This run uses the IHP SG13G2 PDK with a modified .lib file. The gates' delay, capacitance and power values were changed, so the results differ from those of the original IHP SG13G2. The other PDK files (.lef, .gds, wire RC) are unchanged.

[src/rtl/cyp2sdram.sv]
// cyp2sdram: bridge from the FX2 (CY68013) synchronous slave-FIFO OUT endpoint (EP2) to an SDRAM
// write-request port.
//
// A registered read FSM drives the FX2 strobes and drains EP2 while data is present and the
// internal buffer has room. Each captured 16-bit word is queued. Words leave the queue on a
// valid/ready write port, tagged with a free-running, wrapping word address.
//
// Ports:
//   cyp_clk       in   sole clock (FX2 IFCLK domain)
//   rst_n         in   asynchronous active-low reset
//   usb_clk       out  IFCLK to the FX2, a copy of cyp_clk
//   usb_fifoaddr  out  FIFO select, fixed to EP2 (2'b00)
//   usb_slcs      out  chip select, active low; low from the first edge after reset
//   usb_sloe      out  FX2 output enable, active low
//   usb_slrd      out  read strobe, active low
//   usb_slwr      out  write strobe, active low; held inactive
//   usb_fd_i      in   FX2 data bus, input half
//   usb_fd_o      out  FX2 data bus, output half; held 0
//   usb_fd_oe     out  bus drive enable; held 0
//   usb_flaga     in   EP2 not-empty
//   usb_flagb/c   in   unused
//   pa0           out  FX2 PA0; held 1
//   wr_data       out  buffered word at the queue head
//   wr_addr       out  word address of wr_data
//   wr_valid      out  queue not empty
//   wr_ready      in   controller accepts wr_data/wr_addr when high with wr_valid
module cyp2sdram #(
  parameter int unsigned FIFO_DEPTH = 8,
  parameter int unsigned ADDR_W     = 22
) (
  input  logic              cyp_clk,
  input  logic              rst_n,
  output logic              usb_clk,
  output logic [1:0]        usb_fifoaddr,
  output logic              usb_slcs,
  output logic              usb_sloe,
  output logic              usb_slrd,
  output logic              usb_slwr,
  input  logic [15:0]       usb_fd_i,
  output logic [15:0]       usb_fd_o,
  output logic              usb_fd_oe,
  input  logic              usb_flaga,
  input  logic              usb_flagb,
  input  logic              usb_flagc,
  output logic              pa0,
  output logic [15:0]       wr_data,
  output logic [ADDR_W-1:0] wr_addr,
  output logic              wr_valid,
  input  logic              wr_ready
);

  localparam int unsigned PtrW = $clog2(FIFO_DEPTH);
  localparam int unsigned CntW = PtrW + 1;
  localparam logic [CntW-1:0] DepthC = CntW'(FIFO_DEPTH);
  localparam logic [CntW-1:0] TwoC   = CntW'(2);

  typedef enum logic [1:0] {StIdle, StOe, StRead} state_e;

  state_e            state_q;
  logic              sloe_q;
  logic              slrd_q;
  logic              slcs_q;
  logic [15:0]       mem_q [FIFO_DEPTH];
  logic [PtrW-1:0]   wr_ptr_q;
  logic [PtrW-1:0]   rd_ptr_q;
  logic [CntW-1:0]   count_q;
  logic [CntW-1:0]   count_d;
  logic [ADDR_W-1:0] addr_q;

  logic [CntW-1:0]   free_slots;
  logic              can_read;
  logic              push;
  logic              pop;
  logic              unused_flags;

  assign unused_flags = usb_flagb ^ usb_flagc;

  // Static FX2 pins.
  assign usb_clk      = cyp_clk;
  assign usb_fifoaddr = 2'b00;
  assign usb_slwr     = 1'b1;
  assign usb_fd_o     = 16'h0000;
  assign usb_fd_oe    = 1'b0;
  assign pa0          = 1'b1;

  assign usb_slcs = slcs_q;
  assign usb_sloe = sloe_q;
  assign usb_slrd = slrd_q;

  assign free_slots = DepthC - count_q;
  assign can_read   = usb_flaga && (free_slots >= TwoC);

  // The FX2 only presents a word when its flag says data is there, so a low flag with the strobe
  // still asserted (one cycle of strobe latency) must not be captured.
  assign push = !slrd_q && usb_flaga;
  assign pop  = (count_q != '0) && wr_ready;

  assign wr_valid = (count_q != '0);
  assign wr_data  = mem_q[rd_ptr_q];
  assign wr_addr  = addr_q;

  always_ff @(posedge cyp_clk or negedge rst_n) begin
    if (!rst_n) begin
      slcs_q <= 1'b1;
    end else begin
      slcs_q <= 1'b0;
    end
  end

  // Read FSM with registered strobes. Leaving READ at free_slots <= 2 (evaluated before this
  // edge's push) leaves room for the word captured on the same edge, so the queue never overflows.
  always_ff @(posedge cyp_clk or negedge rst_n) begin
    if (!rst_n) begin
      state_q <= StIdle;
      sloe_q  <= 1'b1;
      slrd_q  <= 1'b1;
    end else begin
      unique case (state_q)
        StIdle: begin
          if (can_read) begin
            state_q <= StOe;
            sloe_q  <= 1'b0;
          end
        end
        StOe: begin
          if (can_read) begin
            state_q <= StRead;
            slrd_q  <= 1'b0;
          end else begin
            state_q <= StIdle;
            sloe_q  <= 1'b1;
          end
        end
        StRead: begin
          if (!usb_flaga || (free_slots <= TwoC)) begin
            state_q <= StIdle;
            sloe_q  <= 1'b1;
            slrd_q  <= 1'b1;
          end
        end
        default: begin
          state_q <= StIdle;
          sloe_q  <= 1'b1;
          slrd_q  <= 1'b1;
        end
      endcase
    end
  end

  always_comb begin
    count_d = count_q;
    if (push && !pop) begin
      count_d = count_q + CntW'(1);
    end else if (pop && !push) begin
      count_d = count_q - CntW'(1);
    end
  end

  // Word buffer; pointers wrap naturally because FIFO_DEPTH is a power of two.
  always_ff @(posedge cyp_clk or negedge rst_n) begin
    if (!rst_n) begin
      for (int i = 0; i < FIFO_DEPTH; i++) begin
        mem_q[i] <= 16'h0000;
      end
      wr_ptr_q <= '0;
      rd_ptr_q <= '0;
      count_q  <= '0;
    end else begin
      if (push) begin
        mem_q[wr_ptr_q] <= usb_fd_i;
        wr_ptr_q        <= wr_ptr_q + PtrW'(1);
      end
      if (pop) begin
        rd_ptr_q <= rd_ptr_q + PtrW'(1);
      end
      count_q <= count_d;
    end
  end

  // Free-running word address; wraps from all-ones to zero.
  always_ff @(posedge cyp_clk or negedge rst_n) begin
    if (!rst_n) begin
      addr_q <= '0;
    end else if (pop) begin
      addr_q <= addr_q + ADDR_W'(1);
    end
  end

endmodule

[config.mk]
export PLATFORM = ihp-sg13g2
export DESIGN_NAME = cyp2sdram
export DESIGN_NICKNAME = d
export VERILOG_FILES = /design/src/rtl/cyp2sdram.sv
export SDC_FILE = /design/constraint.sdc
export NUM_CORES = 1
export LEC_CHECK = 0
export BUFFER_PORTS_ARGS = -buffer_cell sg13g2_buf_2
export CORE_ASPECT_RATIO = 0.7
export CORE_UTILIZATION = 55
export CTS_CLUSTER_DIAMETER = 80
export DETAILED_ROUTE_END_ITERATION = 10
export GPL_ROUTABILITY_DRIVEN = 0
export LIB_FILES = /design/modified/sg13g2_stdcell_typ_1p20V_25C.lib
export PLACE_DENSITY = 0.81
export SLEW_MARGIN = 20
export SYNTH_ARGS = -nofsm -noshare
export SYNTH_HDL_FRONTEND = slang
export SYNTH_SLANG_ARGS = --single-unit
[constraint.sdc]
create_clock -name cyp_clk -period 2.1 [get_ports cyp_clk]
set_input_delay 0.21 -clock cyp_clk [delete_from_list [all_inputs] [get_ports cyp_clk]]
set_output_delay 0.21 -clock cyp_clk [all_outputs]
set_load 0.02 [all_outputs]
[ihp-sg13g2_excerpts/config.mk]
# From ihp-sg13g2/config.mk (excerpt)
# A value set with ?= is a default, which the design's own settings replace.
export DONT_USE_CELLS += \
sg13g2_lgcp_1 \
sg13g2_sighold \
sg13g2_slgcp_1 \
sg13g2_dfrbp_2
export IO_PLACER_V ?= Metal2
export IO_PLACER_H ?= Metal3
export CORE_MARGIN ?= 17.5
export PLACE_DENSITY ?= 0.65
export MIN_ROUTING_LAYER    ?= Metal2
export MAX_ROUTING_LAYER    ?= Metal5
[ihp-sg13g2_excerpts/tech.lef]
# From ihp-sg13g2/lef/sg13g2_tech.lef (excerpt)
LAYER Metal1
  TYPE ROUTING ;
  DIRECTION HORIZONTAL ;
  PITCH 0.42 ;
  WIDTH 0.16 ;
END Metal1
LAYER Metal2
  TYPE ROUTING ;
  DIRECTION VERTICAL ;
  PITCH 0.48 ;
  WIDTH 0.20 ;
END Metal2
LAYER Metal3
  TYPE ROUTING ;
  DIRECTION HORIZONTAL ;
  PITCH 0.42 ;
  WIDTH 0.20 ;
END Metal3
LAYER Metal4
  TYPE ROUTING ;
  DIRECTION VERTICAL ;
  PITCH 0.48 ;
  WIDTH 0.20 ;
END Metal4
LAYER Metal5
  TYPE ROUTING ;
  DIRECTION HORIZONTAL ;
  PITCH 0.42 ;
  WIDTH 0.20 ;
END Metal5
# From ihp-sg13g2/lef/sg13g2_stdcell.lef (excerpt)
SITE CoreSite
  CLASS CORE ;
  SIZE 0.48 BY 3.78 ;
END CoreSite
[ihp-sg13g2_excerpts/setRC.tcl]
# From ihp-sg13g2/setRC.tcl (excerpt)
# Resistance in kohm and capacitance in pF, per um of wire. Final timing uses extracted values instead.
set_layer_rc -layer Metal2 -resistance 2.53519E-03 -capacitance 1.69121E-04
set_layer_rc -layer Metal3 -resistance 1.54329E-03 -capacitance 1.82832E-04
set_layer_rc -layer Metal4 -resistance 6.31424E-04 -capacitance 1.66454E-04
set_layer_rc -layer Metal5 -resistance 6.84051E-04 -capacitance 8.57431E-05
set_wire_rc -signal -resistance 2.07259E-03 -capacitance 1.73072E-04
set_wire_rc -clock -resistance 2.48603E-03 -capacitance 1.44812E-04
[ihp-sg13g2_excerpts/modified/cells.lib]
/* modified .lib: these are not the original PDK's values */
/* Excerpt of the modified library that the flow read. It holds, for a selection of cell families,
   the type with the most total area after synthesis of the first run. The tables are samples, cut
   to their first index points. Other cells, attributes and tables are omitted. */
/* /design/modified/sg13g2_stdcell_typ_1p20V_25C.lib (modified) */
library (sg13g2_stdcell_typ_1p20V_25C) {
  delay_model : table_lookup;
  capacitive_load_unit (1,pf);
  leakage_power_unit : "1pW";
  time_unit : "1ns";
  voltage_unit : "1V";
  nom_voltage : 1.2;
  power_lut_template (POWER_7x7ds1) {
    variable_1 : input_transition_time;
    variable_2 : total_output_net_capacitance;
  }
  lu_table_template (TIMING_DELAY_7x7ds1) {
    variable_1 : input_net_transition;
    variable_2 : total_output_net_capacitance;
  }
  power_lut_template (passive_POWER_7x1ds1) {
    variable_1 : input_transition_time;
  }
  cell (sg13g2_a22oi_1) {
    area : 10.8486;
    cell_leakage_power : 104.149;
    pin (Y) {
      direction : "output";
      function : "!((A1*A2)+(B1*B2))";
      max_capacitance : 0.3;
      timing () {
        related_pin : "A1";
        timing_sense : negative_unate;
        timing_type : combinational;
        cell_rise (TIMING_DELAY_7x7ds1) {
          index_1 ("0.0186, 0.0966, 0.174");
          index_2 ("0.001, 0.0234");
          values ( \
            "0.0335267, 0.115041", \
            "0.0508574, 0.135691", \
            "0.0611633, 0.152879" \
          );
        }
      }
    }
    pin (A1) {
      direction : "input";
      capacitance : 0.00406573;
      rise_capacitance : 0.00403555;
      fall_capacitance : 0.00409591;
    }
    pin (A2) {
      direction : "input";
      capacitance : 0.00405535;
      rise_capacitance : 0.00412265;
      fall_capacitance : 0.00398807;
    }
    pin (B1) {
      direction : "input";
      capacitance : 0.00397961;
      rise_capacitance : 0.00415932;
      fall_capacitance : 0.00379992;
    }
    pin (B2) {
      direction : "input";
      capacitance : 0.00395016;
      rise_capacitance : 0.00403321;
      fall_capacitance : 0.00386712;
    }
  }
  cell (sg13g2_and2_1) {
    area : 9.072;
    cell_leakage_power : 133.482;
    pin (X) {
      direction : "output";
      function : "(A*B)";
      max_capacitance : 0.3;
      timing () {
        related_pin : "A";
        timing_sense : positive_unate;
        timing_type : combinational;
        cell_rise (TIMING_DELAY_7x7ds1) {
          index_1 ("0.0186, 0.0966");
          index_2 ("0.001, 0.0234, 0.039");
          values ( \
            "0.0397785, 0.0810492, 0.107271", \
            "0.0590923, 0.100947, 0.127123" \
          );
        }
      }
    }
    pin (A) {
      direction : "input";
      capacitance : 0.00348331;
      rise_capacitance : 0.00348579;
      fall_capacitance : 0.00348081;
    }
    pin (B) {
      direction : "input";
      capacitance : 0.00347448;
      rise_capacitance : 0.00354762;
      fall_capacitance : 0.00340135;
    }
  }
  cell (sg13g2_buf_8) {
    area : 23.5872;
    cell_leakage_power : 464.102;
    pin (X) {
      direction : "output";
      function : "A";
      max_capacitance : 2.4;
      timing () {
        related_pin : "A";
        timing_sense : positive_unate;
        timing_type : combinational;
        cell_rise (TIMING_DELAY_7x7ds1) {
          index_1 ("0.0186, 0.0966, 0.174");
          index_2 ("0.001, 0.1872, 0.312");
          values ( \
            "0.0536356, 0.123563, 0.165675", \
            "0.0899314, 0.160987, 0.202956", \
            "0.113545, 0.186486, 0.228365" \
          );
        }
      }
    }
    pin (A) {
      direction : "input";
      capacitance : 0.00890841;
      rise_capacitance : 0.0090572;
      fall_capacitance : 0.00875963;
    }
  }
  cell (sg13g2_dfrbpq_1) {
    area : 48.9888;
    cell_leakage_power : 387.992;
    pin (Q) {
      direction : "output";
      function : "IQ";
      max_capacitance : 0.3;
      timing () {
        related_pin : "CLK";
        timing_sense : non_unate;
        timing_type : rising_edge;
        cell_rise (TIMING_DELAY_7x7ds1) {
          index_1 ("0.0186, 0.0966, 0.174");
          index_2 ("0.001, 0.0234, 0.039");
          values ( \
            "0.106292, 0.150658, 0.180113", \
            "0.13184, 0.176597, 0.206131", \
            "0.149295, 0.19397, 0.223496" \
          );
        }
      }
    }
    pin (CLK) {
      direction : "input";
      capacitance : 0.00254811;
      rise_capacitance : 0.0027318;
      fall_capacitance : 0.00233379;
      internal_power () {
        rise_power (passive_POWER_7x1ds1) {
          index_1 ("0.0186, 0.0966");
          values ( \
            "0.0079537, 0.00767556" \
          );
        }
      }
    }
    pin (D) {
      direction : "input";
      capacitance : 0.00130605;
      rise_capacitance : 0.00129677;
      fall_capacitance : 0.00131534;
    }
    pin (RESET_B) {
      direction : "input";
      capacitance : 0.00467973;
      rise_capacitance : 0.00468886;
      fall_capacitance : 0.00467211;
    }
    ff (IQ,IQN) {
      clear : "RESET_B'";
      clocked_on : "CLK";
      next_state : "D";
    }
  }
  cell (sg13g2_inv_1) {
    area : 5.4432;
    cell_leakage_power : 66.1534;
    pin (Y) {
      direction : "output";
      function : "!(A)";
      max_capacitance : 0.3;
      timing () {
        related_pin : "A";
        timing_sense : negative_unate;
        timing_type : combinational;
        cell_rise (TIMING_DELAY_7x7ds1) {
          index_1 ("0.0186, 0.0966, 0.174");
          index_2 ("0.001, 0.0234");
          values ( \
            "0.0125445, 0.0517871", \
            "0.0242984, 0.0777012", \
            "0.0301702, 0.0982283" \
          );
        }
      }
    }
    pin (A) {
      direction : "input";
      capacitance : 0.00384238;
      rise_capacitance : 0.00391173;
      fall_capacitance : 0.00377305;
    }
  }
  cell (sg13g2_mux2_1) {
    area : 18.144;
    cell_leakage_power : 280.826;
    pin (X) {
      direction : "output";
      function : "(!S*A0)+(S*A1)";
      max_capacitance : 0.3;
      timing () {
        related_pin : "A0";
        timing_sense : positive_unate;
        timing_type : combinational;
        cell_rise (TIMING_DELAY_7x7ds1) {
          index_1 ("0.0186, 0.0966");
          index_2 ("0.001, 0.0234, 0.039");
          values ( \
            "0.0606548, 0.114873, 0.148953", \
            "0.08792, 0.142394, 0.176548" \
          );
        }
      }
      internal_power () {
        related_pin : "S";
        rise_power (POWER_7x7ds1) {
          index_1 ("0.0186, 0.0966");
          index_2 ("0.001, 0.0234, 0.039");
          values ( \
            "0.00744295, 0.00775504, 0.00777759", \
            "0.00736805, 0.00766432, 0.00771221" \
          );
        }
      }
    }
    pin (A0) {
      direction : "input";
      capacitance : 0.00380935;
      rise_capacitance : 0.00386752;
      fall_capacitance : 0.00375117;
    }
    pin (A1) {
      direction : "input";
      capacitance : 0.00395192;
      rise_capacitance : 0.00400985;
      fall_capacitance : 0.00389398;
    }
    pin (S) {
      direction : "input";
      capacitance : 0.00691892;
      rise_capacitance : 0.00698233;
      fall_capacitance : 0.00685552;
    }
  }
  cell (sg13g2_nand3_1) {
    area : 9.072;
    cell_leakage_power : 59.2857;
    pin (Y) {
      direction : "output";
      function : "!(A*B*C)";
      max_capacitance : 0.3;
      timing () {
        related_pin : "A";
        timing_sense : negative_unate;
        timing_type : combinational;
        cell_rise (TIMING_DELAY_7x7ds1) {
          index_1 ("0.0186, 0.0966, 0.174");
          index_2 ("0.001, 0.0234");
          values ( \
            "0.0181892, 0.0634649", \
            "0.0349989, 0.0939813", \
            "0.0433402, 0.118231" \
          );
        }
      }
    }
    pin (A) {
      direction : "input";
      capacitance : 0.00319654;
      rise_capacitance : 0.00323647;
      fall_capacitance : 0.00315662;
    }
    pin (B) {
      direction : "input";
      capacitance : 0.00334053;
      rise_capacitance : 0.00345755;
      fall_capacitance : 0.00322352;
    }
    pin (C) {
      direction : "input";
      capacitance : 0.00330688;
      rise_capacitance : 0.00344128;
      fall_capacitance : 0.00317248;
    }
  }
  cell (sg13g2_nor3_1) {
    area : 9.072;
    cell_leakage_power : 69.4114;
    pin (Y) {
      direction : "output";
      function : "!(A+B+C)";
      max_capacitance : 0.3;
      timing () {
        related_pin : "A";
        timing_sense : negative_unate;
        timing_type : combinational;
        cell_rise (TIMING_DELAY_7x7ds1) {
          index_1 ("0.0186, 0.0966");
          index_2 ("0.001, 0.0234, 0.039");
          values ( \
            "0.04606, 0.165361, 0.247285", \
            "0.061404, 0.18179, 0.263971" \
          );
        }
      }
    }
    pin (A) {
      direction : "input";
      capacitance : 0.00331208;
      rise_capacitance : 0.00326714;
      fall_capacitance : 0.003357;
    }
    pin (B) {
      direction : "input";
      capacitance : 0.00332449;
      rise_capacitance : 0.00331392;
      fall_capacitance : 0.00333507;
    }
    pin (C) {
      direction : "input";
      capacitance : 0.00318864;
      rise_capacitance : 0.0032738;
      fall_capacitance : 0.00310347;
    }
  }
  cell (sg13g2_o21ai_1) {
    area : 9.072;
    cell_leakage_power : 86.1152;
    pin (Y) {
      direction : "output";
      function : "!((A1+A2)*B1)";
      max_capacitance : 0.3;
      timing () {
        related_pin : "A1";
        timing_sense : negative_unate;
        timing_type : combinational;
        cell_rise (TIMING_DELAY_7x7ds1) {
          index_1 ("0.0186, 0.0966, 0.174");
          index_2 ("0.001, 0.0234");
          values ( \
            "0.0661731, 0.221391", \
            "0.0943948, 0.253472", \
            "0.112745, 0.280927" \
          );
        }
      }
    }
    pin (A1) {
      direction : "input";
      capacitance : 0.00407958;
      rise_capacitance : 0.00419166;
      fall_capacitance : 0.00396749;
    }
    pin (A2) {
      direction : "input";
      capacitance : 0.00404213;
      rise_capacitance : 0.00426832;
      fall_capacitance : 0.00381593;
    }
    pin (B1) {
      direction : "input";
      capacitance : 0.00388365;
      rise_capacitance : 0.00399254;
      fall_capacitance : 0.00377476;
    }
  }
  cell (sg13g2_or4_2) {
    area : 16.3296;
    cell_leakage_power : 112.256;
    pin (X) {
      direction : "output";
      function : "(A+B+C+D)";
      max_capacitance : 0.6;
      timing () {
        related_pin : "A";
        timing_sense : positive_unate;
        timing_type : combinational;
        cell_rise (TIMING_DELAY_7x7ds1) {
          index_1 ("0.0186, 0.0966");
          index_2 ("0.001, 0.0468");
          values ( \
            "0.0551776, 0.108869", \
            "0.0874003, 0.141269" \
          );
        }
      }
    }
    pin (A) {
      direction : "input";
      capacitance : 0.00251656;
      rise_capacitance : 0.00252703;
      fall_capacitance : 0.00250609;
    }
    pin (B) {
      direction : "input";
      capacitance : 0.00244523;
      rise_capacitance : 0.0024767;
      fall_capacitance : 0.00241376;
    }
    pin (C) {
      direction : "input";
      capacitance : 0.00241423;
      rise_capacitance : 0.00246198;
      fall_capacitance : 0.00236648;
    }
    pin (D) {
      direction : "input";
      capacitance : 0.0023305;
      rise_capacitance : 0.00243353;
      fall_capacitance : 0.00222748;
    }
  }
  cell (sg13g2_tiehi) {
    area : 7.2576;
    cell_leakage_power : 54.5821;
    pin (L_HI) {
      direction : "output";
      function : "1";
    }
  }
  cell (sg13g2_xnor2_1) {
    area : 14.5152;
    cell_leakage_power : 245.406;
    pin (Y) {
      direction : "output";
      function : "!(A^B)";
      max_capacitance : 0.3;
      timing () {
        related_pin : "A";
        timing_sense : non_unate;
        timing_type : combinational;
        cell_rise (TIMING_DELAY_7x7ds1) {
          index_1 ("0.0186, 0.0966");
          index_2 ("0.001, 0.0234");
          values ( \
            "0.0337256, 0.115577", \
            "0.0508014, 0.135521" \
          );
        }
      }
      internal_power () {
        related_pin : "B";
        rise_power (POWER_7x7ds1) {
          index_1 ("0.0186, 0.0966, 0.174");
          index_2 ("0.001, 0.0234, 0.039");
          values ( \
            "0.00636373, 0.00633728, 0.0061929", \
            "0.00609398, 0.0062201, 0.00618945", \
            "0.00609844, 0.00623125, 0.00618726" \
          );
        }
      }
    }
    pin (A) {
      direction : "input";
      capacitance : 0.00517205;
      rise_capacitance : 0.00520258;
      fall_capacitance : 0.00514151;
    }
    pin (B) {
      direction : "input";
      capacitance : 0.00468125;
      rise_capacitance : 0.00470084;
      fall_capacitance : 0.00466165;
    }
  }
}
The following results are with the modified .lib, not the original.
== Cells and area after synthesis of the first run, for the excerpt's cell types ==
{| class="wikitable"
|+ Cells by type
! cell !! number !! area of all instances (sq um)
|-
| dfrbpq_1 || 165 || 8083.2
|-
| mux2_1 || 138 || 2503.9
|-
| xnor2_1 || 30 || 435.5
|-
| buf_8 || 16 || 377.4
|-
| nand3_1 || 13 || 117.9
|-
| nor3_1 || 7 || 63.5
|-
| inv_1 || 10 || 54.4
|-
| and2_1 || 5 || 45.4
|-
| a22oi_1 || 4 || 43.4
|-
| o21ai_1 || 3 || 27.2
|-
| or4_2 || 1 || 16.3
|-
| tiehi || 1 || 7.3
|-
| types not in the excerpt (23) || 140 || 2320.6
|-
| total || 533 || 14095.9
|}

The following results are with the modified .lib, not the original.
==> load_flow_metrics.sql, run 1 <==
INSERT INTO impl_metrics (metric_group, metric, value, unit) VALUES
('sta', 'hold_viol', '0', ''),
('routing', 'drtIter0Drc', '199', ''),
('clocking', 'post_cts_resized', '0', ''),
('synth', 'netlist.area_leader.share', '57.34', '%'),
('pwr', 'pwr-share-seq', '45.9', '%'),
('job', 'cap_violations', '0', ''),
('grt', 'grt_overflow_total', '0', ''),
('layout', 'post_route_cells_drive_above_1_share', '21.25', '%'),
('routing', 'finalWirelength', '22620', 'um'),
('pwr', 'vdd.ir_drop.worst', '8.345', 'mV'),
('placement', 'numPortBuffers', '62', ''),
('synth', 'biggest_area_consumer_among_synthesized_cells', 'sg13g2_dfrbpq_1', ''),
('routing', 'final_antenna_net_count', '0', ''),
('sta', 'rsz0062_at_grt', 'no', ''),
('clocking', 'insertion_delay_to_the_later_sink_of_the_worst_skew_pair', '360', 'ps'),
('clocking', 'cts.htree.levels', '5', ''),
('grt', 'vias_in_the_first_global_route', '4966', ''),
('pwr', 'power_frac_comb', '28.3', '%'),
('routing', 'metal3_length', '10560', 'um'),
('routing', 'drt-vias-per-instance', '6.761', ''),
('layout', 'fin_cells', '654', ''),
('die', 'tapCellCount', '0', ''),
('synth', 'synth_most_common_cell', 'sg13g2_dfrbpq_1', ''),
('layout', 'antenna_fix_cells', '0', ''),
('die', 'chipWidth', '226.3', 'um'),
('clocking', 'clock_tree_buf_depth', '3', ''),
('grt', 'grt_first_pass_wirelength', '35540', 'um'),
('synth', 'postSynthCellCount', '533', ''),
('grt', 'initial_antenna_violation_count', '0', ''),
('sta', 'setup_viol', '0', ''),
('die', 'die_height', '168.9', 'um'),
('grt', 'grt_start_max_net_pins', '17', ''),
('synth', 'number_of_synthesized_register_bits', '165', ''),
('status', 'run_status', 'finished with violations', ''),
('clocking', 'root_buffer', 'sg13g2_buf_8', ''),
('routing', 'routed-wl-metal4', '270', 'um'),
('synth', 'yosysWarningCount', '1', ''),
('sta', 'layout_setup_ws', '404.7', 'ps'),
('worst_hold_path', 'worst_hold_path_type', 'in -> reg', ''),
('synth', 'synth_cell_types', '35', ''),
('routing', 'dr.pass1.iters', '4', ''),
('sta', 'setup_total_negative_slack', '0', 'ps'),
('synth', 'ys_top_cells_by_count', '165 x sg13g2_dfrbpq_1, 138 x sg13g2_mux2_1, 43 x sg13g2_buf_1', ''),
('pwr', 'swShare', '28.73', '%'),
('routing', 'post_drt_wl_per_cell', '34.58', 'um'),
('sta', 'worst_pin_slew', '497.7', 'ps'),
('layout', 'num-fill-cells', '1103', ''),
('sta', 'fin_skew', '5.878', 'ps'),
('layout', 'utilization', '62.91', '%'),
('critical_path', 'worstSetupEndpointType', 'output port', ''),
('pwr', 'power.density_cell_area', '702.6', 'nW/um2'),
('synth', 'synth.top_cells.by_area', 'sg13g2_dfrbpq_1 57%, sg13g2_mux2_1 18%, sg13g2_mux4_1 8.6%', ''),
('pwr', 'cellLeakagePower', '658.8', 'nW'),
('layout', 'layout.nets', '672', ''),
('die', 'floorplan.die_area', '38240', 'um2'),
('pwr', 'internal-power', '0.007962', 'W'),
('status', 'failed_checks', 'max-fanout violations', ''),
('synth', 'post_synth_instance_area', '14100', 'um2'),
('clocking', 'clk_pin_slew_worst_paths', '20', 'ps'),
('placement', 'detailedPlace.worstSlack', '752.0', 'ps'),
('placement', 'hpwl', '16320', 'um'),
('pwr', 'post-layout-total-power', '0.01117', 'W'),
('placement', 'placed_cells_incl_taps', '598', ''),
('die', 'initial_core_utilization', '55.77', '%'),
('critical_path', 'startpoint_type', 'clock port', ''),
('die', 'floorplan.rows', '35', ''),
('sta', 'fanout_violations', '1', ''),
('pwr', 'p_sw', '0.003210', 'W'),
('layout', 'layout-area-overhead-vs-synth', '12.81', '%'),
('routing', 'wirelength_metal2', '11790', 'um'),
('clocking', 'cts-buffers-inserted', '49', '');
stage by stage:
step                      instance area, um2  hold slack (ps)
after floorplan                        14240            182.6
after CTS                              15900            35.92
final                                  15900            46.44
after global routing                   15900            26.54
after detailed placement               14330            177.3
after global placement                 14330            175.5
state kept, by name (all words and copies together) (netlist names):
name,flops
wr_addr,22
rd_ptr_q,3
usb_slcs,1
state_q,2
count_q,4
usb_slrd,1
wr_ptr_q,3
usb_sloe,1
mem_q,128
layer usage:
metal	global-route usage, %	vias up	part of all wire, %
Metal4	0	0	1.2
Metal3	13.46	49	47
Metal5	0	-	0
Metal1	-	2256	-
Metal2	19.40	2117	52
kinds of logic after synthesis:
group | after synthesis | share of synthesized area (%)
other cells | 2 | 0.1030
simple gates | 65 | 4.415
flops | 165 | 57.34
compound gates | 10 | 0.7326
xor+xnor | 32 | 3.295
mux | 176 | 27.26
buf+inv | 83 | 6.848
layout make-up:
class                      count  area (um2)  share of cell area (%)
inverter                      10       54.43                  0.3423
tie                           22       159.7                   1.004
multi-input combinational    283        5033                   31.65
sequential                   165        8083                   50.83
timing repair buffer         118        1003                   6.310
clock buffer                  56        1568                   9.859
worst max-delay path, stage by stage:
cell	delay, ps
sg13g2_buf_8	150
sg13g2_buf_16	110
sg13g2_buf_8	70
sg13g2_buf_2	90
path summary, 6_finish.rpt:
path	start	to	slack, ps	cells past startpoint
setup / recovery	cyp_clk	usb_clk	400	4
hold / removal	wr_ready	rd_ptr_q[0]$_DFFE_PN0P_	50	3
setup reg to reg	usb_slrd$_DFFE_PN1P_	mem_q[92]$_DFFE_PN0P_	900	4
hold reg to reg	wr_addr[21]$_DFFE_PN0P_	wr_addr[21]$_DFFE_PN0P_	180	1
max in group asynchronous	rst_n	mem_q[91]$_DFFE_PN0P_	1390	4
min in group asynchronous	rst_n	wr_addr[11]$_DFFE_PN0P_	130	2
power groups by stage:
stage	clock, W	sequential [W]	combinational (W)
CTS	0.00290	0.00513	0.00321
global route	0.00303	0.00525	0.00344
detailed placement	0.0000213	0.00515	0.00318
floorplan	0.0000183	0.00492	0.00262
finish	0.00288	0.00513	0.00316
global placement	0.0000213	0.00507	0.00311
placed cells by master (no fill, tap or decap), types with 2 or more instances in the layout:
| cell type | n |
|---|---|
| sg13g2_a21oi_1 | 2 |
| sg13g2_a22oi_1 | 4 |
| sg13g2_and2_1 | 5 |
| sg13g2_and3_1 | 2 |
| sg13g2_buf_1 | 47 |
| sg13g2_buf_16 | 16 |
| sg13g2_buf_2 | 75 |
| sg13g2_buf_4 | 2 |
| sg13g2_buf_8 | 33 |
| sg13g2_dfrbpq_1 | 165 |
| sg13g2_inv_1 | 10 |
| sg13g2_mux2_1 | 138 |
| sg13g2_mux2_2 | 6 |
| sg13g2_mux4_1 | 32 |
| sg13g2_nand2_1 | 11 |
| sg13g2_nand2_2 | 2 |
| sg13g2_nand3_1 | 13 |
| sg13g2_nand4_1 | 5 |
| sg13g2_nor2_1 | 8 |
| sg13g2_nor3_1 | 7 |
| sg13g2_nor4_1 | 4 |
| sg13g2_o21ai_1 | 3 |
| sg13g2_tiehi | 3 |
| sg13g2_tielo | 19 |
| sg13g2_xnor2_1 | 30 |
| sg13g2_xor2_1 | 2 |
repair_timing:
action / in CTS / in global routing
setup buffers: 0 / 0
endpoints found under the hold margin: 1 / 0
hold buffers: 1 / 0
(Power assumes the default switching activity.)
==> run 2, diff against run 1 <==
--- a/config.mk
+++ b/config.mk
@@ -5,6 +5,7 @@
 export SDC_FILE = /design/constraint.sdc
 export NUM_CORES = 1
 export LEC_CHECK = 0
+export ABC_AREA = 1
 export BUFFER_PORTS_ARGS = -buffer_cell sg13g2_buf_2
 export CORE_ASPECT_RATIO = 0.7
 export CORE_UTILIZATION = 55
==> constraint.sdc (replaced) <==
create_clock -name cyp_clk -period 1.7 [get_ports cyp_clk]
set_input_delay 0.17 -clock cyp_clk [delete_from_list [all_inputs] [get_ports cyp_clk]]
set_output_delay 0.17 -clock cyp_clk [all_outputs]
set_load 0.02 [all_outputs]
The following results are with the modified .lib, not the original.
==> load_flow_metrics.sql, run 2 <==
INSERT INTO impl_metrics (metric_group, metric, value, unit) VALUES
('sta', 'achievable-frequency', '623.4', 'MHz'),
('synth', 'synth_most_common_cell', 'sg13g2_nor2_1', ''),
('routing', 'drt-vias-per-instance', '6.159', ''),
('placement', 'hpwl', '19310', 'um'),
('grt', 'grt_first_pass_wirelength', '42080', 'um'),
('critical_path', 'worstSetupEndpointType', 'output port', ''),
('routing', 'post_drt_wl_per_cell', '27.13', 'um'),
('status', 'failed_checks', 'max-fanout violations', ''),
('critical_path', 'worst-endpoint-required', '1530', 'ps'),
('die', 'design.core.area', '24120', 'um2'),
('layout', 'antenna_fix_cells', '0', ''),
('critical_path', 'cpLargestDelayFamily', 'buffers and inverters', ''),
('synth', 'biggest_area_consumer_among_synthesized_cells', 'sg13g2_dfrbpq_1', ''),
('layout', 'multi_input_combinational_cell_area', '4766', 'um2'),
('routing', 'dr.pass1.iters', '4', ''),
('clocking', 'cts.htree.levels', '5', ''),
('clocking', 'cts-buffers-inserted', '49', ''),
('grt', 'initial_antenna_violation_count', '0', ''),
('routing', 'via_total_after_detailed_routing', '5974', ''),
('status', 'run_status', 'finished with violations', ''),
('layout', 'layout_commonest_cell', 'sg13g2_nor2_1', ''),
('sta', 'fin_skew', '9.021', 'ps'),
('sta', 'final_max_slew_viol_count', '0', ''),
('sta', 'setup_viol', '0', ''),
('critical_path', 'startpoint_type', 'flop', ''),
('grt', 'global_router_s_overall_resource_usage', '9.521', '%'),
('placement', 'placement.cell_area', '14570', 'um2'),
('grt', 'grt_overflow_total', '0', ''),
('layout', 'post_route_cells_drive_above_1_share', '14.43', '%'),
('sta', 'worst_pin_slew', '289.5', 'ps'),
('critical_path', 'critPathKind', 'reg -> out', ''),
('routing', 'drc', '0', ''),
('die', 'floorplan.rows', '34', ''),
('sta', 'rsz0062_at_grt', 'no', ''),
('critical_path', 'cpMaxStageDelayCell', 'sg13g2_nor2_1', ''),
('layout', 'layout-area-overhead-vs-synth', '18.36', '%'),
('placement', 'numPortBuffers', '62', ''),
('synth', 'syn_area_per_cell', '17.04', 'um2'),
('clocking', 'clock_tree_buf_depth', '3', ''),
('sta', 'layout_setup_ws', '95.79', 'ps'),
('layout', 'max_flop_register', 'mem_q', ''),
('die', 'floorplan.die_area', '37280', 'um2'),
('sta', 'timing.final.crit_share', '94.37', '%'),
('synth', 'postSynthCellCount', '802', ''),
('pwr', 'cellLeakagePower', '530.3', 'nW'),
('layout', 'layout.nets', '987', ''),
('layout', 'sequential_cell_area_in_the_final_layout', '8083', 'um2'),
('layout', 'fin_cells', '970', ''),
('layout', 'num-fill-cells', '1129', ''),
('grt', 'grt_start_max_net_pins', '17', ''),
('critical_path', 'critical_path.most_common_cell', 'sg13g2_buf_1', ''),
('die', 'initial_core_utilization', '56.65', '%'),
('worst_hold_path', 'worst_hold_path_type', 'in -> reg', ''),
('clocking', 'clock_tree_from_tritoncts', 'done', ''),
('sta', 'timing.final.crit_period', '1604', 'ps'),
('critical_path', 'critical_path_buf_inv_count', '4', ''),
('routing', 'final_antenna_net_count', '0', ''),
('critical_path', 'path_cells', 'inv_1 -> nor2_1 -> buf_1 -> buf_1 -> a21o_1 -> a221oi_1 -> a21oi_1 -> buf_2', ''),
('die', 'die_height', '166.9', 'um'),
('layout', 'layout.cells.most_common_list', '193 x sg13g2_nor2_1, 165 x sg13g2_dfrbpq_1, 149 x sg13g2_a21oi_1', ''),
('clocking', 'insertion_delay_to_the_later_sink_of_the_worst_skew_pair', '360', 'ps'),
('critical_path', 'cp_slowest_stage_delay', '230', 'ps'),
('die', 'tapCellCount', '0', ''),
('sta', 'setup_total_negative_slack', '0', 'ps'),
('layout', 'largest_register_ff_count', '128', ''),
('synth', 'synth.top_cells.by_area', 'sg13g2_dfrbpq_1 59%, sg13g2_nor2_1 10%, sg13g2_a21oi_1 9.9%', ''),
('synth', 'netlist.area_leader.share', '59.16', '%'),
('pwr', 'power.density_cell_area', '838.4', 'nW/um2'),
('grt', 'vias_in_the_first_global_route', '6365', ''),
('layout', 'design_area', '16170', 'um2'),
('die', 'io-pin-count', '86', ''),
('pwr', 'vdd.ir_drop.worst', '12.60', 'mV'),
('clocking', 'root_buffer', 'sg13g2_buf_8', ''),
('routing', 'drtIter0Drc', '279', ''),
('sta', 'timing.max_slew.rel_slack', '88.46', '%'),
('sta', 'hold_viol', '0', ''),
('routing', 'finalWirelength', '26310', 'um'),
('sta', 'fanout_violations', '1', ''),
('die', 'chipWidth', '223.4', 'um'),
('critical_path', 'worst-path-max-fanout', '8', ''),
('synth', 'ys_top_cells_by_count', '194 x sg13g2_nor2_1, 165 x sg13g2_dfrbpq_1, 149 x sg13g2_a21oi_1', ''),
('synth', 'post_synth_instance_area', '13660', 'um2'),
('synth', 'ys_seq_area_share', '59.16', '%'),
('clocking', 'clk_pin_slew_worst_paths', '30', 'ps'),
('placement', 'detailedPlace.worstSlack', '406.3', 'ps'),
('sta', 'hold_ws', '12.68', 'ps'),
('job', 'cap_violations', '0', ''),
('synth', 'synth_cell_types', '27', ''),
('synth', 'number_of_synthesized_register_bits', '165', ''),
('synth', 'synth_top_flop_cell', 'sg13g2_dfrbpq_1', ''),
('synth', 'yosysWarningCount', '1', ''),
('placement', 'placed_cells_incl_taps', '912', ''),
('critical_path', 'critical_path_arrival', '1430', 'ps');
## run 2: through the flow
| stage | power, W | utilization (%) |
|---|---|---|
| after floorplan | 0.008625 | - |
| after global placement | 0.009819 | 60.40 |
| after detailed placement | 0.009999 | 60.40 |
| after CTS | 0.01358 | 67.02 |
| after global routing | 0.01438 | 67.05 |
| final | 0.01356 | 67.05 |
## run 2: area by class of cell
cell class	instances	area share, %
Clock buffer	57	9.737
Timing Repair Buffer	156	7.976
Inverter	55	1.851
Sequential cell	165	49.98
Tie cell	22	0.9872
Multi-Input combinational cell	515	29.47
## run 2: worst reg2reg max path: stages, from the launching register on
cell and delay [ps]:
sg13g2_dfrbpq_1 160, sg13g2_nand2_2 40, sg13g2_nor3_1 130, sg13g2_nand2_2 60
sg13g2_nor3_2 100, sg13g2_nand3_1 130, sg13g2_nor3_2 110, sg13g2_nand3_1 130
sg13g2_nor3_2 100, sg13g2_nand3_1 140, sg13g2_nor3_2 70, sg13g2_nor2_1 30
sg13g2_nor2_1 30
## run 2: kinds of logic after synthesis
| group | share of synthesized area [%] |
|---|---|
| mux | 1.992 |
| buf+inv | 5.882 |
| compound gates | 13.94 |
| other cells | 0.1062 |
| simple gates | 16.48 |
| xor+xnor | 2.443 |
| flops | 59.16 |
## run 2: worst paths after layout
path,end,depth (start not counted),slack (ps),start
setup / recovery,wr_data[5],8,100,rd_ptr_q[1]$_DFFE_PN0P_
min in group asynchronous,mem_q[106]$_DFFE_PN0P_,2,350,rst_n
hold reg to reg,wr_ptr_q[0]$_DFFE_PN0P_,1,190,wr_ptr_q[0]$_DFFE_PN0P_
hold / removal,wr_ptr_q[0]$_DFFE_PN0P_,4,10,usb_flaga
setup reg to reg,wr_addr[21]$_DFFE_PN0P_,12,400,wr_addr[1]$_DFFE_PN0P_
max in group asynchronous,mem_q[100]$_DFFE_PN0P_,5,790,rst_n
## run 2: repair_timing
| item | 4_1_cts | 5_1_grt |
|---|---|---|
| setup endpoints to repair | 0 | 7 |
| hold endpoints to repair | 3 | 0 |
| hold buffers | 2 | 0 |
| resized for setup | 0 | 3 |
| setup buffers | 0 | 0 |
## run 2: layer usage
| layer | GRT usage (%) | vias up | wire length, um |
|---|---|---|---|
| Metal5 | 0.1560 | - | 178 |
| Metal1 | - | 3101 | - |
| Metal3 | 16.06 | 140 | 12260 |
| Metal4 | 0.1533 | 11 | 836 |
| Metal2 | 22.38 | 2722 | 13030 |
## run 2: power breakdown
| part | switching (W) | internal [W] |
|---|---|---|
| sequential | 0.000755 | 0.00552 |
| combinational | 0.00251 | 0.00123 |
| clock | 0.00128 | 0.00227 |
==> run 3, diff against run 2 <==
--- a/config.mk
+++ b/config.mk
@@ -14,6 +14,7 @@
 export GPL_ROUTABILITY_DRIVEN = 0
 export LIB_FILES = /design/modified/sg13g2_stdcell_typ_1p20V_25C.lib
 export PLACE_DENSITY = 0.81
+export RECOVER_POWER = 50
 export SLEW_MARGIN = 20
 export SYNTH_ARGS = -nofsm -noshare
 export SYNTH_HDL_FRONTEND = slang
The following results are with the modified .lib, not the original.
==> load_flow_metrics.sql, run 3 (synthesis gave the netlist of run 2 again) <==
INSERT INTO impl_metrics (metric_group, metric, value, unit) VALUES
('layout', 'num-fill-cells', '1149', ''),
('worst_hold_path', 'timing.hold.worst_path_depth', '4', ''),
('routing', 'dr.pass1.iters', '4', ''),
('sta', 'setup_total_negative_slack', '0', 'ps'),
('placement', 'placement.cell_area', '14570', 'um2'),
('critical_path', 'cp_slowest_stage_delay', '230', 'ps'),
('die', 'die_height', '166.9', 'um'),
('routing', 'drc', '0', ''),
('clocking', 'cts.htree.levels', '5', ''),
('critical_path', 'critical_path_buf_inv_count', '4', ''),
('sta', 'timing.final.crit_period', '1607', 'ps'),
('routing', 'post_drt_wl_per_cell', '27.15', 'um'),
('critical_path', 'worst-path-max-fanout', '8', ''),
('sta', 'fin_skew', '5.502', 'ps'),
('job', 'cap_violations', '0', ''),
('die', 'chipWidth', '223.4', 'um'),
('routing', 'drtIter0Drc', '244', ''),
('sta', 'fanout_violations', '1', ''),
('critical_path', 'cpMaxStageDelayCell', 'sg13g2_nor2_1', ''),
('placement', 'placed_cells_incl_taps', '912', ''),
('critical_path', 'critical_path_arrival', '1440', 'ps'),
('status', 'failed_checks', 'max-fanout violations', ''),
('grt', 'global_router_s_overall_resource_usage', '9.521', '%'),
('grt', 'grt_start_max_net_pins', '17', ''),
('clocking', 'clk_pin_slew_worst_paths', '30', 'ps'),
('clocking', 'insertion_delay_to_the_later_sink_of_the_worst_skew_pair', '360', 'ps'),
('sta', 'rsz0062_at_grt', 'no', ''),
('sta', 'worst_pin_slew', '282.1', 'ps'),
('critical_path', 'critical_path.most_common_cell', 'sg13g2_buf_1', ''),
('pwr', 'cellLeakagePower', '530.3', 'nW'),
('layout', 'layout.cells.most_common_list', '194 x sg13g2_nor2_1, 165 x sg13g2_dfrbpq_1, 149 x sg13g2_a21oi_1', ''),
('critical_path', 'cpLargestDelayFamily', 'buffers and inverters', ''),
('layout', 'layout.nets', '987', ''),
('placement', 'numPortBuffers', '62', ''),
('routing', 'final_antenna_net_count', '0', ''),
('die', 'tapCellCount', '0', ''),
('layout', 'fin_cells', '970', ''),
('clocking', 'cts-buffers-inserted', '49', ''),
('routing', 'via_total_after_detailed_routing', '5980', ''),
('status', 'run_status', 'finished with violations', ''),
('pwr', 'power.density_cell_area', '840.8', 'nW/um2'),
('sta', 'final_max_slew_viol_count', '0', ''),
('critical_path', 'critical_path_depth', '8', ''),
('die', 'io-pin-count', '86', ''),
('clocking', 'clock_tree_buf_depth', '3', ''),
('critical_path', 'worstSetupEndpointType', 'output port', ''),
('grt', 'initial_antenna_violation_count', '0', ''),
('worst_hold_path', 'worst_hold_path_type', 'in -> reg', ''),
('layout', 'antenna_fix_cells', '0', ''),
('layout', 'max_flop_register', 'mem_q', ''),
('critical_path', 'worstRegToRegCells', '12', ''),
('die', 'floorplan.die_area', '37280', 'um2'),
('sta', 'hold_ws', '12.08', 'ps'),
('pwr', 'vdd.ir_drop.worst', '12.59', 'mV'),
('grt', 'grt_first_pass_wirelength', '42080', 'um'),
('die', 'initial_core_utilization', '56.65', '%'),
('routing', 'drt-vias-per-instance', '6.165', ''),
('die', 'floorplan.rows', '34', ''),
('layout', 'layout_commonest_cell', 'sg13g2_nor2_1', ''),
('clocking', 'root_buffer', 'sg13g2_buf_8', ''),
('layout', 'layout-area-overhead-vs-synth', '17.79', '%'),
('sta', 'timing.max_slew.rel_slack', '88.75', '%'),
('clocking', 'clock_tree_from_tritoncts', 'done', ''),
('grt', 'vias_in_the_first_global_route', '6365', ''),
('grt', 'grt_overflow_total', '0', ''),
('placement', 'hpwl', '19310', 'um'),
('critical_path', 'path_cells', 'inv_1 -> nor2_1 -> buf_1 -> buf_1 -> a21o_1 -> a221oi_1 -> a21oi_1 -> buf_2', ''),
('layout', 'design_area', '16100', 'um2'),
('sta', 'timing.final.crit_share', '94.53', '%'),
('critical_path', 'critPathKind', 'reg -> out', ''),
('sta', 'hold_viol', '0', ''),
('layout', 'largest_register_ff_count', '128', ''),
('layout', 'post_route_cells_drive_above_1_share', '10.93', '%'),
('critical_path', 'startpoint_type', 'flop', ''),
('sta', 'achievable-frequency', '622.2', 'MHz'),
('critical_path', 'worst-endpoint-required', '1530', 'ps'),
('die', 'design.core.area', '24120', 'um2'),
('sta', 'setup_viol', '0', ''),
('routing', 'finalWirelength', '26330', 'um');
[run 3: cell types whose count changed in the layout (fill, tap and decap cells not counted)]
cell | before | now
sg13g2_nor3_1 | 23 | 24
sg13g2_nor2_2 | 2 | 1
sg13g2_buf_4 | 1 | 0
sg13g2_buf_1 | 81 | 111
sg13g2_nor3_2 | 4 | 3
sg13g2_buf_2 | 80 | 51
sg13g2_nand2_1 | 20 | 22
sg13g2_nand2_2 | 4 | 2
sg13g2_nor2_1 | 193 | 194
[run 3: tightest hold or removal path, stage by stage]
cell and delay (ps):
sg13g2_buf_2 60, sg13g2_inv_1 30, sg13g2_nor2_1 50, sg13g2_xor2_1 30
[run 3: final timing paths]
kind,start,slack [ps],to
hold / removal,usb_flaga,10,wr_ptr_q[0]$_DFFE_PN0P_
max in group asynchronous,rst_n,640,wr_addr[20]$_DFFE_PN0P_
min in group asynchronous,rst_n,400,mem_q[106]$_DFFE_PN0P_
hold reg to reg,wr_ptr_q[0]$_DFFE_PN0P_,190,wr_ptr_q[0]$_DFFE_PN0P_
setup reg to reg,wr_addr[1]$_DFFE_PN0P_,320,wr_addr[21]$_DFFE_PN0P_
setup / recovery,rd_ptr_q[1]$_DFFE_PN0P_,90,wr_data[5]
[run 3: cell type report]
class	count	area, um2	area share (%)
Clock buffer	57	1575	9.785
Sequential cell	165	8083	50.22
Tie cell	22	159.7	0.9920
Timing Repair Buffer	156	1230	7.643
Multi-Input combinational cell	515	4748	29.50
Inverter	55	299.4	1.860
[run 3: where the power goes]
part	switching (W)	total [W]	internal, W
logic	0.00251	0.00371	0.00120
registers	0.000755	0.00627	0.00552
clock network	0.00128	0.00355	0.00227
total	0.00454	0.0135	0.00899
[run 3: metrics by stage]
step | power (W) | worst slack (ps) | util (%)
finish | 0.01353 | 92.91 | 66.73
global route | 0.01435 | 0.9330 | 66.73
CTS | 0.01358 | 47.69 | 67.02
detailed placement | 0.009999 | 406.3 | 60.40
global placement | 0.009819 | 460.1 | 60.40
floorplan | 0.008625 | 574.1 | -
[run 3: timing repair]
item | in CTS | in global routing
endpoints found under the hold margin | 3 | 0
resized for setup | 0 | 3
hold buffers | 2 | 0
setup buffers | 0 | 0
endpoints found under the setup margin | 0 | 7
[run 3: metal layers]
metal | wire [um] | part of all wire, % | global-route usage [%] | up-vias
Metal5 | 149 | 0.57 | 0.1560 | -
Metal4 | 596 | 2.3 | 0.1533 | 8
Metal3 | 12300 | 47 | 16.06 | 121
Metal2 | 13280 | 50 | 22.38 | 2746
Metal1 | - | - | - | 3105
